## src/rtl/pipe_control.sv

```systemverilog
// Pipeline control for the 5-stage core: ID decode, ID/EX, EX/MEM and MEM/WB control registers, and hazard handling.
// Define CTRL_MUL_EN to decode MUL and enable the multi-cycle MUL stall FSM; otherwise MUL decodes as illegal.
module pipe_control #(
    parameter int ALU_OP_W    = 3,
    parameter int REG_ADDR_W  = 5,
    parameter int MUL_LATENCY = 4
) (
    input  logic                  clk,
    input  logic                  rst_n,
    input  logic                  in_valid,
    input  logic [31:0]           in_instruction,
    input  logic                  in_branch_taken,
    output logic                  out_stall,
    output logic                  out_flush,
    output logic                  out_illegal,
    output logic                  EX_alu_src,
    output logic [ALU_OP_W-1:0]   EX_alu_op,
    output logic                  MEM_mem_write,
    output logic                  MEM_mem_read,
    output logic                  MEM_branch_inst,
    output logic                  WB_write_mem_to_reg,
    output logic                  WB_write_enable,
    output logic [REG_ADDR_W-1:0] WB_rd
);

    if (MUL_LATENCY < 1) begin : g_bad_mul_latency
        $error("pipe_control: MUL_LATENCY must be >= 1");
    end

    localparam logic [6:0] OPC_OP     = 7'b0110011;
    localparam logic [6:0] OPC_LOAD   = 7'b0000011;
    localparam logic [6:0] OPC_STORE  = 7'b0100011;
    localparam logic [6:0] OPC_BRANCH = 7'b1100011;
    localparam logic [6:0] OPC_OPIMM  = 7'b0010011;

    localparam logic [ALU_OP_W-1:0] ALU_ADD = ALU_OP_W'(0);
    localparam logic [ALU_OP_W-1:0] ALU_BR  = ALU_OP_W'(1);
    localparam logic [ALU_OP_W-1:0] ALU_R   = ALU_OP_W'(2);
    localparam logic [ALU_OP_W-1:0] ALU_I   = ALU_OP_W'(3);
`ifdef CTRL_MUL_EN
    localparam logic [ALU_OP_W-1:0] ALU_MUL = ALU_OP_W'(4);
    localparam int                  CNT_W   = $clog2(MUL_LATENCY + 1);
`endif

    typedef struct packed {
        logic                  valid;
        logic                  alu_src;
        logic [ALU_OP_W-1:0]   alu_op;
        logic                  mem_write;
        logic                  mem_read;
        logic                  branch;
        logic                  mem_to_reg;
        logic                  wen;
        logic [REG_ADDR_W-1:0] rd;
    } ex_ctrl_t;

    typedef struct packed {
        logic                  mem_write;
        logic                  mem_read;
        logic                  branch;
        logic                  mem_to_reg;
        logic                  wen;
        logic [REG_ADDR_W-1:0] rd;
    } mem_ctrl_t;

    typedef struct packed {
        logic                  mem_to_reg;
        logic                  wen;
        logic [REG_ADDR_W-1:0] rd;
    } wb_ctrl_t;

    logic [6:0] opcode;
    logic [2:0] funct3;
    logic [6:0] funct7;
    logic [4:0] rs1;
    logic [4:0] rs2;
    logic [4:0] rd_field;
    logic       mul_enc;

    assign opcode   = in_instruction[6:0];
    assign rd_field = in_instruction[11:7];
    assign funct3   = in_instruction[14:12];
    assign rs1      = in_instruction[19:15];
    assign rs2      = in_instruction[24:20];
    assign funct7   = in_instruction[31:25];
    assign mul_enc  = (opcode == OPC_OP) && (funct7 == 7'b0000001) && (funct3 == 3'b000);

    ex_ctrl_t  dec;
    logic      dec_illegal;
    logic      uses_rs1;
    logic      uses_rs2;
`ifdef CTRL_MUL_EN
    logic      dec_is_mul;
`endif

    always_comb begin
        dec         = '0;
        dec_illegal = 1'b0;
        uses_rs1    = 1'b0;
        uses_rs2    = 1'b0;
`ifdef CTRL_MUL_EN
        dec_is_mul  = 1'b0;
`endif
        if (in_valid) begin
            dec.valid = 1'b1;
            case (opcode)
                OPC_OP: begin
                    uses_rs1 = 1'b1;
                    uses_rs2 = 1'b1;
                    dec.wen  = 1'b1;
                    if (mul_enc) begin
`ifdef CTRL_MUL_EN
                        dec.alu_op = ALU_MUL;
                        dec_is_mul = 1'b1;
`else
                        dec_illegal = 1'b1;
`endif
                    end else begin
                        dec.alu_op = ALU_R;
                    end
                end
                OPC_LOAD: begin
                    uses_rs1       = 1'b1;
                    dec.alu_src    = 1'b1;
                    dec.alu_op     = ALU_ADD;
                    dec.mem_read   = 1'b1;
                    dec.mem_to_reg = 1'b1;
                    dec.wen        = 1'b1;
                end
                OPC_STORE: begin
                    uses_rs1      = 1'b1;
                    uses_rs2      = 1'b1;
                    dec.alu_src   = 1'b1;
                    dec.alu_op    = ALU_ADD;
                    dec.mem_write = 1'b1;
                end
                OPC_BRANCH: begin
                    uses_rs1   = 1'b1;
                    uses_rs2   = 1'b1;
                    dec.alu_op = ALU_BR;
                    dec.branch = 1'b1;
                end
                OPC_OPIMM: begin
                    uses_rs1    = 1'b1;
                    dec.alu_src = 1'b1;
                    dec.alu_op  = ALU_I;
                    dec.wen     = 1'b1;
                end
                default: dec_illegal = 1'b1;
            endcase
            // Writes to x0 are dropped; rd is only carried for instructions that write.
            if (rd_field == 5'd0) begin
                dec.wen = 1'b0;
            end
            dec.rd = dec.wen ? REG_ADDR_W'(rd_field) : '0;
            if (dec_illegal) begin
                dec      = '0;
                uses_rs1 = 1'b0;
                uses_rs2 = 1'b0;
            end
        end
    end

    ex_ctrl_t  ex;
    mem_ctrl_t mem;
    wb_ctrl_t  wb;
    logic      flush;
    logic      load_use;
    logic      mul_busy;
    logic      advance;

    assign flush    = in_branch_taken;
    assign load_use = ex.valid && ex.mem_read && (ex.rd != '0) &&
                      ((uses_rs1 && (REG_ADDR_W'(rs1) == ex.rd)) ||
                       (uses_rs2 && (REG_ADDR_W'(rs2) == ex.rd)));
    assign advance   = !flush && !mul_busy && !load_use;
    assign out_stall = !flush && (mul_busy || load_use);
    assign out_flush = flush;

`ifdef CTRL_MUL_EN
    typedef enum logic {IDLE, BUSY} mul_state_t;
    mul_state_t       state, state_next;
    logic [CNT_W-1:0] cnt, cnt_next;

    always_ff @(posedge clk) begin
        if (!rst_n) begin
            state <= IDLE;
            cnt   <= '0;
        end else begin
            state <= state_next;
            cnt   <= cnt_next;
        end
    end

    // A MUL sits in EX for MUL_LATENCY cycles; all but the last one stall the front end.
    always_comb begin
        state_next = state;
        cnt_next   = cnt;
        if (flush) begin
            state_next = IDLE;
            cnt_next   = '0;
        end else begin
            case (state)
                IDLE: begin
                    if (advance && dec_is_mul) begin
                        cnt_next = CNT_W'(MUL_LATENCY - 1);
                        if (MUL_LATENCY > 1) begin
                            state_next = BUSY;
                        end
                    end
                end
                BUSY: begin
                    cnt_next = cnt - CNT_W'(1);
                    if (cnt == CNT_W'(1)) begin
                        state_next = IDLE;
                    end
                end
                default: state_next = IDLE;
            endcase
        end
    end

    assign mul_busy = (state == BUSY);
`else
    assign mul_busy = 1'b0;
`endif

    always_ff @(posedge clk) begin
        if (!rst_n) begin
            ex          <= '0;
            mem         <= '0;
            wb          <= '0;
            out_illegal <= 1'b0;
        end else begin
            // ID/EX: bubble on flush or load-use, hold while a MUL is busy.
            if (flush || (!mul_busy && load_use)) begin
                ex <= '0;
            end else if (!mul_busy) begin
                ex <= dec;
            end
            out_illegal <= advance && dec_illegal;

            // EX/MEM
            if (flush || mul_busy) begin
                mem <= '0;
            end else begin
                mem.mem_write  <= ex.mem_write;
                mem.mem_read   <= ex.mem_read;
                mem.branch     <= ex.branch;
                mem.mem_to_reg <= ex.mem_to_reg;
                mem.wen        <= ex.wen;
                mem.rd         <= ex.rd;
            end

            // MEM/WB
            wb.mem_to_reg <= mem.mem_to_reg;
            wb.wen        <= mem.wen;
            wb.rd         <= mem.rd;
        end
    end

    assign EX_alu_src          = ex.alu_src;
    assign EX_alu_op           = ex.alu_op;
    assign MEM_mem_write       = mem.mem_write;
    assign MEM_mem_read        = mem.mem_read;
    assign MEM_branch_inst     = mem.branch;
    assign WB_write_mem_to_reg = wb.mem_to_reg;
    assign WB_write_enable     = wb.wen;
    assign WB_rd               = wb.rd;

endmodule
```

## config.mk

```make
export PLATFORM = ihp-sg13g2
export DESIGN_NAME = pipe_control
export DESIGN_NICKNAME = d
export VERILOG_FILES = /design/src/rtl/pipe_control.sv
export SDC_FILE = /design/constraint.sdc
export NUM_CORES = 1
export LEC_CHECK = 0
export BUFFER_PORTS_ARGS = -buffer_cell sg13g2_buf_2
export CORE_MARGIN = 30
export CORE_UTILIZATION = 45
export DETAILED_ROUTE_END_ITERATION = 10
export PLACE_DENSITY = 0.84
export SLEW_MARGIN = 40
export SYNTH_ARGS = -nofsm -noshare
export SYNTH_HDL_FRONTEND = slang
export SYNTH_SLANG_ARGS = --single-unit
```

## constraint.sdc

```tcl
create_clock -name clk -period 1.25 [get_ports clk]
set_input_delay 0.25 -clock clk [delete_from_list [all_inputs] [get_ports clk]]
set_output_delay 0.25 -clock clk [all_outputs]
set_load 0.05 [all_outputs]
```

# After elaboration in Yosys (flattened, before gate mapping)
# Cells that the tools add are included.
dict set report classes {
  eq_ne 8
  mux 21
  n_reduce_logical 26
  bitwise_logic 3
}
# op count
set ops {}
lappend ops {{$mux W1} 16}
lappend ops {{$mux W15} 1}
lappend ops {{$eq A7 B6 Y1 const B} 2}
lappend ops {{$reduce_or A3 Y1} 4}
lappend ops {{$eq A5 B5 Y1} 2}
lappend ops {{$logic_and A1 B1 Y1} 10}
lappend ops {{$reduce_or A5 Y1} 2}
lappend ops {{$pmux W3 S3} 1}
lappend ops {{$reduce_or A4 Y1} 2}
lappend ops {{$eq A7 B1 Y1 const B} 1}
lappend ops {{$eq A7 B2 Y1 const B} 1}
lappend ops {{$eq A7 B5 Y1 const B} 1}
lappend ops {{$eq A7 B7 Y1 const B} 1}
lappend ops {{$logic_not A5 Y1} 1}
lappend ops {{$mux W5} 1}
lappend ops {{$reduce_bool A5 Y1} 1}
lappend ops {{$logic_not A3 Y1} 1}
lappend ops {{$not A1 Y1} 3}
lappend ops {{$logic_not A1 Y1} 2}
lappend ops {{$logic_or A1 B1 Y1} 2}
lappend ops {{$mux W2} 1}
lappend ops {{$pmux W1 S2} 1}
lappend ops {{$reduce_or A2 Y1} 1}
dict set report word_totals {
  in_bits 36
  output_inout_bits 17
  register_bits 31
  elab_cells 75
}

# Longest topological paths before layout
# Gate-level depths: netlist of the first run.
dict set report depth {
  ltp_word 14
  mapped_depth 6
  ltp_nobuf 5
}

# Least setup slack after synthesis of the first run
# No wires, ideal clock.
dict set report synth_timing {
  path_type {input to output}
  startpoint {input in_instruction[2]}
  endpoint {output out_stall}
  setup_slack_ns -0.105
  path_buffers 0
  stages 5
  arrival_time_ns 1.105
  path_cell_list {or2_1 > nor4_1 > nand4_1 > a21oi_2 > and4_1}
}
dict set report synth_via {
  elab_chain_len 12
  word_cells_on_any_way 24
}
# element line
set synth_rtl {}
lappend synth_rtl {{start: declaration} 11} ;# input logic [31:0] in_instruction,
lappend synth_rtl {{$eq A7 B6 Y1} {86, 106}}
lappend synth_rtl {{$logic_and A1 B1 Y1 (2 in a row)} 86} ;# assign mul_enc = (opcode == OPC_OP) && (funct7 == 7'b0000001) && (funct3 == 3'b000);
lappend synth_rtl {{$mux W1} 111} ;# if (mul_enc) begin
lappend synth_rtl {{$pmux W1 S2} 106} ;# case (opcode)
lappend synth_rtl {{$mux W1} 104} ;# if (in_valid) begin
lappend synth_rtl {{$mux W1} 156} ;# if (dec_illegal) begin
lappend synth_rtl {{$mux W1} 104}
lappend synth_rtl {{$logic_and A1 B1 Y1, on equally long branches} {174, 175}}
lappend synth_rtl {{$logic_or A1 B1 Y1 (*)} 174} ;# ((uses_rs1 && (REG_ADDR_W'(rs1) == ex.rd)) ||
lappend synth_rtl {{$logic_and A1 B1 Y1 (*)} 173} ;# assign load_use = ex.valid && ex.mem_read && (ex.rd != '0) &&
lappend synth_rtl {{$logic_and A1 B1 Y1 (*)} 177} ;# assign out_stall = !flush && (mul_busy || load_use);
lappend synth_rtl {{end: declaration} 13} ;# output logic out_stall,
# Mark *: on every way between the ends. The rest lies on a longest branch, timed or not. The select of a mux whose other input is x is not followed.

# Worst setup path in the final report of the first run
dict set report layout_timing {
  startpoint {register ex[0] (netlist name)}
  endpoint {output out_stall}
}
dict set report layout_via {
  elab_chain_len 5
  word_cells_on_any_way 9
}
# element line
set layout_rtl {}
lappend layout_rtl {{start: declaration} 164} ;# ex_ctrl_t ex;
lappend layout_rtl {{start signal: assignment} 230} ;# ex <= '0;
lappend layout_rtl {{start signal: assignment} 237} ;# ex <= '0;
lappend layout_rtl {{start signal: assignment} 239} ;# ex <= dec;
lappend layout_rtl {{$eq A5 B5 Y1, on equally long branches} {174, 175}}
lappend layout_rtl {{$logic_and A1 B1 Y1, on equally long branches} {174, 175}}
lappend layout_rtl {{$logic_or A1 B1 Y1} 174}
lappend layout_rtl {{$logic_and A1 B1 Y1 (*)} 173}
lappend layout_rtl {{$logic_and A1 B1 Y1 (*)} 177}
# Mark *: on every way between the ends. The rest lies on a longest branch, timed or not.

==> impl_metrics.ini, run 1 <==
[floorplan]
coreArea_sq_um = 5240
taps = 0
die_area_sq_um = 17800
num_io_pins = 53
dieWidth_um = 133
rows = 19
start_util = 0.461
die_h_um = 133

[timing]
slew_headroom = 0.910
hold_ws_ps = 204
tns_ps = -179
drv_fanout = 0
finClkSkew_ps = 2.13
fmax_mhz = 700
setup_viol = 1
post-route-min-period_ps = 1430
fin_ws_ps = -179
tightest_slew_ps = 226
rsz0062_at_grt = yes
report.final.slew_viol_count = 0
hold_viol_final = 0
period_share = 1.14

[power]
vdd.ir_drop.worst_v = 0.00253
intPower_mw = 1.62
power_mw = 1.87
power_density_nw_per_um2 = 554
p_sw_mw = 0.259
p_clk_frac = 0.251
pwr-share-seq = 0.694
p_leak_nw = 129
pwr-share-comb = 0.055
p_sw_frac = 0.138

[clocking]
postCtsHoldBufs = 0
clockRootBuffer = buf_4
clkTransAtPathRegs_ps = 40
cts_tree = done
cts_sinks = 30
clkLatencyLatePin_ps = 200
ctsLongestPathBuffers = 2
cts.htree.levels = 3
cts_buffers = 9

[yosys]
yosys.area.top_type = dfrbpq_1
syn_inst = 120
yosys_warnings = 1
yosys_register_bits = 30
avgSynthCellArea_sq_um = 20.1
yosysUniqueCellTypes = 30
netlist_area_sq_um = 2410
synth_top_area_frac = 0.609
synth_area_leaders = dfrbpq_1, and2_1, xor2_1, nor4_1, nor3_2
yosysSeqAreaShare = 0.609

[final_layout]
layout_commonest_cell = buf_2
nFillCells = 293
largest_reg_flops = 10
fin_nets = 265
mostFrequentLayoutCells = buf_2, tiehi, dfrbpq_1, buf_1, and2_1
antenna_cells = 0
top_register = ex
syn_to_final_growth_pct = 40.1
seq_area_sq_um = 1470
multi_input_area_sq_um = 867
fin_cells = 229
drive_gt1_frac = 0.349

[critical_path]
arrival_ps = 1180
cp-end-kind = output port
r2r_end = ex[5]
worst-setup-path-type = flop to output port
rrSetupSlack_ps = 120
required_ps = 1000
rr_worst_depth = 8
worstSetupStartpointType = flop
r2r_start = ex[1]
crit_fanout = 3

[global_routing]
grt_remaining_overflow = 0
grt_pass1_vias = 1107
grt_util_all_layers = 0.0383
grt_pass1_wl_mm = 7.21
grt_max_degree = 9
antenna_found_initial = 0

[routing]
routedWlPerCell_um = 21.0
metal4WireLength_um = 5
wl_metal2_mm = 2.49
num_vias = 1019
routed.top_layer = Metal4
first_pass_iters = 4
drt_iter0_markers = 44
routed_via_density = 4.45
drc = 0
routed-wl-metal3_mm = 2.30
ant_nets = 0
routed_wl_mm = 4.80

[placed_design]
portBuffers = 51
place_hpwl_mm = 4.23
gp_congestion = 0.559
post-place-cells = 218

[outcome]
violations = setup timing
outcome = complete, but fails checks

[worst_hold_path]
min_path_type = primary input to flop
holdPathStages = 2
hold_end = ex[6]
min_from = in_instruction[4]

[flow_run]
maxCapViolCount = 0
==> routing by layer <==
| layer | global-route usage | vias up |
|---|---|---|
| Metal1 | - | 619 |
| Metal4 | 0 | 0 |
| Metal2 | 0.0838 | 398 |
| Metal3 | 0.0703 | 2 |
| Metal5 | 0 | - |
==> cells in the mapped netlist (all sizes together) <==
cell	count
xnor2	2
nand3	2
buf	6
xor2	8
or4	2
a21oi	5
a22oi	1
nor4	8
nand4	3
and2	16
nand3b	1
nor2	3
and4	1
tielo	1
nor2b	3
nand2	9
inv	3
o21ai	1
or2	2
nand2b	2
dfrbpq	30
nor3	10
tiehi	1
==> worst max-delay path, stage by stage (launching register included) <==
cell	delay, ps
dfrbpq_2	200
xor2_1	110
nor4_2	120
nand4_1	140
a21oi_2	110
and4_2	190
buf_8	90
==> layout make-up <==
type,count,share of cell area
inverters,3,0.00483
multi-input cells,79,0.256
clock inverters,2,0.00322
repair buffers,75,0.195
tie cells,31,0.0665
clock buffers,9,0.0386
flip-flops and latches,30,0.435
==> kinds of logic (layout without fill, tap and decap cells) <==
| kind of cell | count (synthesis) | count (layout) | share of synthesized area |
|---|---|---|---|
| other | 2 | 31 | 0.00601 |
| AND/OR/NAND/NOR | 62 | 62 | 0.259 |
| buffers and inverters | 9 | 89 | 0.0346 |
| AO/OA/AOI/OAI | 7 | 7 | 0.0315 |
| flip-flops | 30 | 30 | 0.609 |
| XOR/XNOR | 10 | 10 | 0.0601 |
==> power by group through the flow <==
stage / sequential (mW) / clock [mW] / combinational [mW]
4_1_cts: 1.30 / 0.489 / 0.101
6_report: 1.30 / 0.471 / 0.103
2_1_floorplan: 1.32 / 0 / 0.0410
5_1_grt: 1.30 / 0.526 / 0.114
3_3_place_gp: 1.31 / 0 / 0.0992
3_5_place_dp: 1.31 / 0 / 0.101
==> what timing repair did <==
action	4_1_cts	5_1_grt
setup buffers	0	0
pin swaps	3	4
gates resized for setup	4	3
endpoints found under the setup margin	1	4
==> worst max path at each step <==
stage	cells after the start	from	to
after floorplan	5	in_instruction[23]	out_stall
after global placement	7	in_instruction[23]	out_stall
after detailed placement	7	in_instruction[23]	out_stall
after CTS	7	ex[3]	out_stall
after global routing	6	ex[3]	out_stall
final	6	ex[0]	out_stall
==> through the flow <==
step | setup slack, ps | utilization | cell area (sq um)
final | -179 | 0.646 | 3380
after detailed placement | -146 | 0.613 | 3210
after CTS | -203 | 0.644 | 3370
after global routing | -256 | 0.646 | 3380
after floorplan | -17.1 | - | 2640
after global placement | -122 | 0.613 | 3210
Note: power is estimated with default switching activity, not from simulation.
==> inputs of run 2 (changes only) <==
--- a/config.mk
+++ b/config.mk
@@ -9,7 +9,7 @@
 export CORE_MARGIN = 30
 export CORE_UTILIZATION = 45
 export DETAILED_ROUTE_END_ITERATION = 10
-export PLACE_DENSITY = 0.84
+export PLACE_DENSITY = 0.77
 export SLEW_MARGIN = 40
 export SYNTH_ARGS = -nofsm -noshare
 export SYNTH_HDL_FRONTEND = slang
==> run 2 against run 1 <==
The run still ends with setup timing unresolved. Sequential share of layout area fell by 0.21 points. Die area did not move. Routed wire length rose by 7.5%. Global-route usage rose by 0.31 points.
==> impl_metrics.ini, run 2 (synthesized netlist as in run 1, its figures left out) <==
[clocking]
post-cts-setup-buffers = 0
cts_tree = done
clockRootBuffer = buf_4
cts_sinks = 30
cts.htree.levels = 3
postCtsHoldBufs = 0
ctsLongestPathBuffers = 2
cts_buffers = 9
clkLatencyLatePin_ps = 210
clkTransAtPathRegs_ps = 40

[routing]
first_pass_iters = 4
routed_wl_mm = 5.16
ant_nets = 0
num_vias = 1055
routedWlPerCell_um = 22.5
drt_iter0_markers = 49
routed_via_density = 4.61
drc = 0

[floorplan]
die_area_sq_um = 17800
start_util = 0.461
taps = 0
rows = 19
coreArea_sq_um = 5240
num_io_pins = 53
dieWidth_um = 133
die_h_um = 133

[placed_design]
place_hpwl_mm = 4.41
portBuffers = 51
gp_congestion = 0.560
detailedPlace.worstSlack_ps = -122

[final_layout]
top_register = ex
drive_gt1_frac = 0.345
mostFrequentLayoutCells = buf_2, tiehi, dfrbpq_1, buf_1, and2_1
fin_nets = 265
syn_to_final_growth_pct = 40.8
largest_reg_flops = 10
antenna_cells = 0
layout_commonest_cell = buf_2

[global_routing]
grt_max_degree = 9
grt_pass1_vias = 1148
busiest_layer = Metal2
grt_util_all_layers = 0.0414
use_metal3 = 0.0671
grtUsagemetal2 = 0.102
grt_remaining_overflow = 0
antenna_found_initial = 0
grt_pass1_wl_mm = 7.68
use_metal4 = 0

[power]
p_leak_nw = 135
power_mw = 1.88
power_density_nw_per_um2 = 553
vdd.ir_drop.worst_v = 0.00296

[critical_path]
worst-setup-path-type = flop to output port
cp-end-kind = output port
crit_fanout = 4
arrival_ps = 1170
worstSetupStartpointType = flop
required_ps = 1000

[timing]
report.final.slew_viol_count = 0
fin_ws_ps = -172
period_share = 1.14
finClkSkew_ps = 2.99
tightest_slew_ps = 188
hold_ws_ps = 197
fmax_mhz = 703
drv_fanout = 0
slew_headroom = 0.925
rsz0062_at_grt = yes
setup_viol = 1
tns_ps = -172
post-route-min-period_ps = 1420
hold_viol_final = 0

[outcome]
violations = setup timing
outcome = complete, but fails checks

[worst_hold_path]
min_path_type = primary input to flop

[flow_run]
maxCapViolCount = 0
## run 2: cell count changes in the layout (fill, tap and decap cells not counted)
cell | before | now
nor2_1 | 2 | 1
buf_1 | 19 | 21
buf_4 | 9 | 12
buf_2 | 55 | 50
nor2_2 | 1 | 2
## run 2: layout make-up
cell class	count	area [sq um]
fill	261	1840
sequential	30	1470
multi-input combinational	79	871
timing repair buffer	75	673
tie	31	225
clock buffer	9	131
inverter	3	16.3
clock inverter	2	10.9
## run 2: what timing repair did
item / 4_1_cts / 5_1_grt
setup endpoints to repair: 9 / 9
gates cloned: 0 / 0
pin swaps: 1 / 2
gates resized for setup: 5 / 3
## run 2: final timing paths
| check | end | slack [ps] | cells past startpoint | startpoint |
|---|---|---|---|---|
| setup / recovery | out_stall | -170 | 6 | ex[0] |
| setup reg to reg | ex[5] | 110 | 7 | ex[0] |
| hold reg to reg | MEM_branch_inst | 260 | 1 | ex[7] |
| hold / removal | ex[6] | 200 | 2 | in_instruction[4] |
## run 2: metal layers
metal   wire (um)  part of all wire  vias to the layer above
Metal2       2800              0.54                      421
Metal3       2300              0.45                       17
Metal4         60             0.012                        0
Metal1          -                 -                      617
Metal5          0                 0                        -
## run 2: worst max-delay path, stage by stage (launching register included)
cell      delay [ps]
dfrbpq_2         210
xor2_1           120
nor4_2           120
nand4_1          140
a21oi_2          100
and4_2           180
buf_8             90
## run 2: metrics by stage
step                      utilization  area (sq um)  std cells
after floorplan                     -          2640        149
after global placement          0.615          3220        218
after detailed placement        0.615          3220        218
after CTS                       0.646          3380        229
after global routing            0.649          3400        229
final                           0.649          3400        229
## run 2: report_power, final
group | total [mW] | switching (mW) | internal (mW)
clock network | 0.476 | 0.209 | 0.267
logic | 0.105 | 0.0571 | 0.0481
registers | 1.30 | 0.000248 | 1.30
==> inputs of run 3 (changes only) <==
--- a/config.mk
+++ b/config.mk
@@ -6,10 +6,12 @@
 export NUM_CORES = 1
 export LEC_CHECK = 0
 export BUFFER_PORTS_ARGS = -buffer_cell sg13g2_buf_2
+export CORE_ASPECT_RATIO = 1.1
 export CORE_MARGIN = 30
 export CORE_UTILIZATION = 45
 export DETAILED_ROUTE_END_ITERATION = 10
 export PLACE_DENSITY = 0.77
+export SETUP_SLACK_MARGIN = 0.2
 export SLEW_MARGIN = 40
 export SYNTH_ARGS = -nofsm -noshare
 export SYNTH_HDL_FRONTEND = slang
==> run 3 against run 2 <==
The flow still finishes with violations (setup timing). Routed wire length increased by 9.9%. Total power increased by 0.43%. Final area increased by 5.8%.
==> impl_metrics.ini, run 3 (synthesized netlist as in run 1, its figures left out) <==
[worst_hold_path]
min_path_type = primary input to flop
min_from = in_instruction[7]
holdPathStages = 3
hold_end = ex[0]

[timing]
report.final.slew_viol_count = 0
period_share = 1.23
tightest_slew_ps = 214
drv_fanout = 0
hold_ws_ps = 200
hold_viol_final = 0
setup_viol = 12
fmax_mhz = 651
slew_headroom = 0.915
finClkSkew_ps = 2.84
rsz0062_at_grt = yes
post-route-min-period_ps = 1540
fin_ws_ps = -287

[outcome]
outcome = complete, but fails checks
violations = setup timing

[critical_path]
arrival_ps = 1290
worst-setup-path-type = flop to output port
crit_fanout = 3
r2r_start = ex[3]
cp-startpoint = ex[0]
required_ps = 1000
r2r_end = ex[5]
cp-end-kind = output port
rr_worst_depth = 11
rrSetupSlack_ps = -70
worstSetupStartpointType = flop

[clocking]
cts_sinks = 30
cts_tree = done
postCtsHoldBufs = 0
clockRootBuffer = buf_4
clkLatencyLatePin_ps = 210
ctsLongestPathBuffers = 2
cts.htree.levels = 3
cts_buffers = 9
clkTransAtPathRegs_ps = 30

[final_layout]
syn_to_final_growth_pct = 48.9
final_area_sq_um = 3600
layout_commonest_cell = buf_2
mostFrequentLayoutCells = buf_2, tiehi, dfrbpq_1, buf_1, and2_1
fin_cells = 236
seq_area_sq_um = 1480
antenna_cells = 0
drive_gt1_frac = 0.390
top_register = ex
fin_nets = 272
nFillCells = 245
largest_reg_flops = 10
multi_input_area_sq_um = 943

[placed_design]
post-place-cells = 217
place_hpwl_mm = 4.47
placed_area_sq_um = 3210
portBuffers = 51
detailedPlace.worstSlack_ps = -135
gp_congestion = 0.531

[global_routing]
grt_remaining_overflow = 0
grt_max_degree = 9
grt_util_all_layers = 0.0405
grt_pass1_vias = 1080
grt_pass1_wl_mm = 7.75
antenna_found_initial = 0

[floorplan]
rows = 20
num_io_pins = 53
start_util = 0.459
die_h_um = 137
coreArea_sq_um = 5260
dieWidth_um = 130
taps = 0
die_area_sq_um = 17800

[power]
p_clk_frac = 0.255
p_sw_frac = 0.145
p_sw_mw = 0.274
p_leak_nw = 127
power_density_nw_per_um2 = 525
power_mw = 1.89
vdd.ir_drop.worst_v = 0.00464
pwr-share-seq = 0.688
intPower_mw = 1.61
pwr-share-comb = 0.057

[routing]
routed_via_density = 4.80
drc = 0
first_pass_iters = 4
ant_nets = 0
routed_wl_mm = 5.67
drt_iter0_markers = 56
routedWlPerCell_um = 24.0
num_vias = 1133

[flow_run]
maxCapViolCount = 0
==> run 3: final cells by class <==
type | count | share of cell area
sequential | 30 | 0.410
multi-input combinational | 79 | 0.262
timing repair buffer | 82 | 0.221
tie | 31 | 0.0626
clock buffer | 9 | 0.0363
inverter | 3 | 0.00454
clock inverter | 2 | 0.00303
==> run 3: timing repair <==
item | CTS | global route
setup buffers | 1 | 7
hold endpoints to repair | 0 | 0
gates cloned | 0 | 0
pin swaps | 2 | 18
setup endpoints to repair | 14 | 14
gates resized for setup | 8 | 18
==> run 3: power groups by stage <==
| stage | Clock [mW] | Combinational (mW) | Sequential (mW) |
|---|---|---|---|
| 2_1_floorplan | 0 | 0.0410 | 1.32 |
| 3_3_place_gp | 0 | 0.0981 | 1.31 |
| 3_5_place_dp | 0 | 0.102 | 1.31 |
| 4_1_cts | 0.496 | 0.102 | 1.30 |
| 5_1_grt | 0.526 | 0.118 | 1.30 |
| 6_report | 0.481 | 0.108 | 1.30 |
==> run 3: through the flow <==
step           TNS [ps]  utilization
2_1_floorplan     -17.1            -
3_3_place_gp       -724        0.610
3_5_place_dp      -1010        0.610
5_1_grt           -1630        0.683
6_report           -564        0.683
4_1_cts            -210        0.646
==> run 3: how the worst max path moves through the flow <==
| stage | endpoint | slack [ps] | depth (start not counted) |
|---|---|---|---|
| floorplan | out_stall | -20 | 5 |
| CTS | out_stall | -210 | 7 |
| finish | out_stall | -290 | 6 |
| global route | out_stall | -400 | 6 |
| global placement | out_stall | -110 | 7 |
| detailed placement | ex[5] | -130 | 8 |
==> run 3: worst max-delay path, cell delays in order (launching register included) <==
cell and delay (ps):
dfrbpq_2 200, xor2_1 110, nor4_2 130, nand4_1 180
a21oi_2 140, and4_2 210, buf_8 100
==> run 3: routing by layer <==
metal | up-vias | routed length (um) | GRT usage
Metal3 | 30 | 1990 | 0.0572
Metal4 | 0 | 166 | 0
Metal2 | 469 | 3510 | 0.111
Metal5 | - | 0 | 0
Metal1 | 634 | - | -
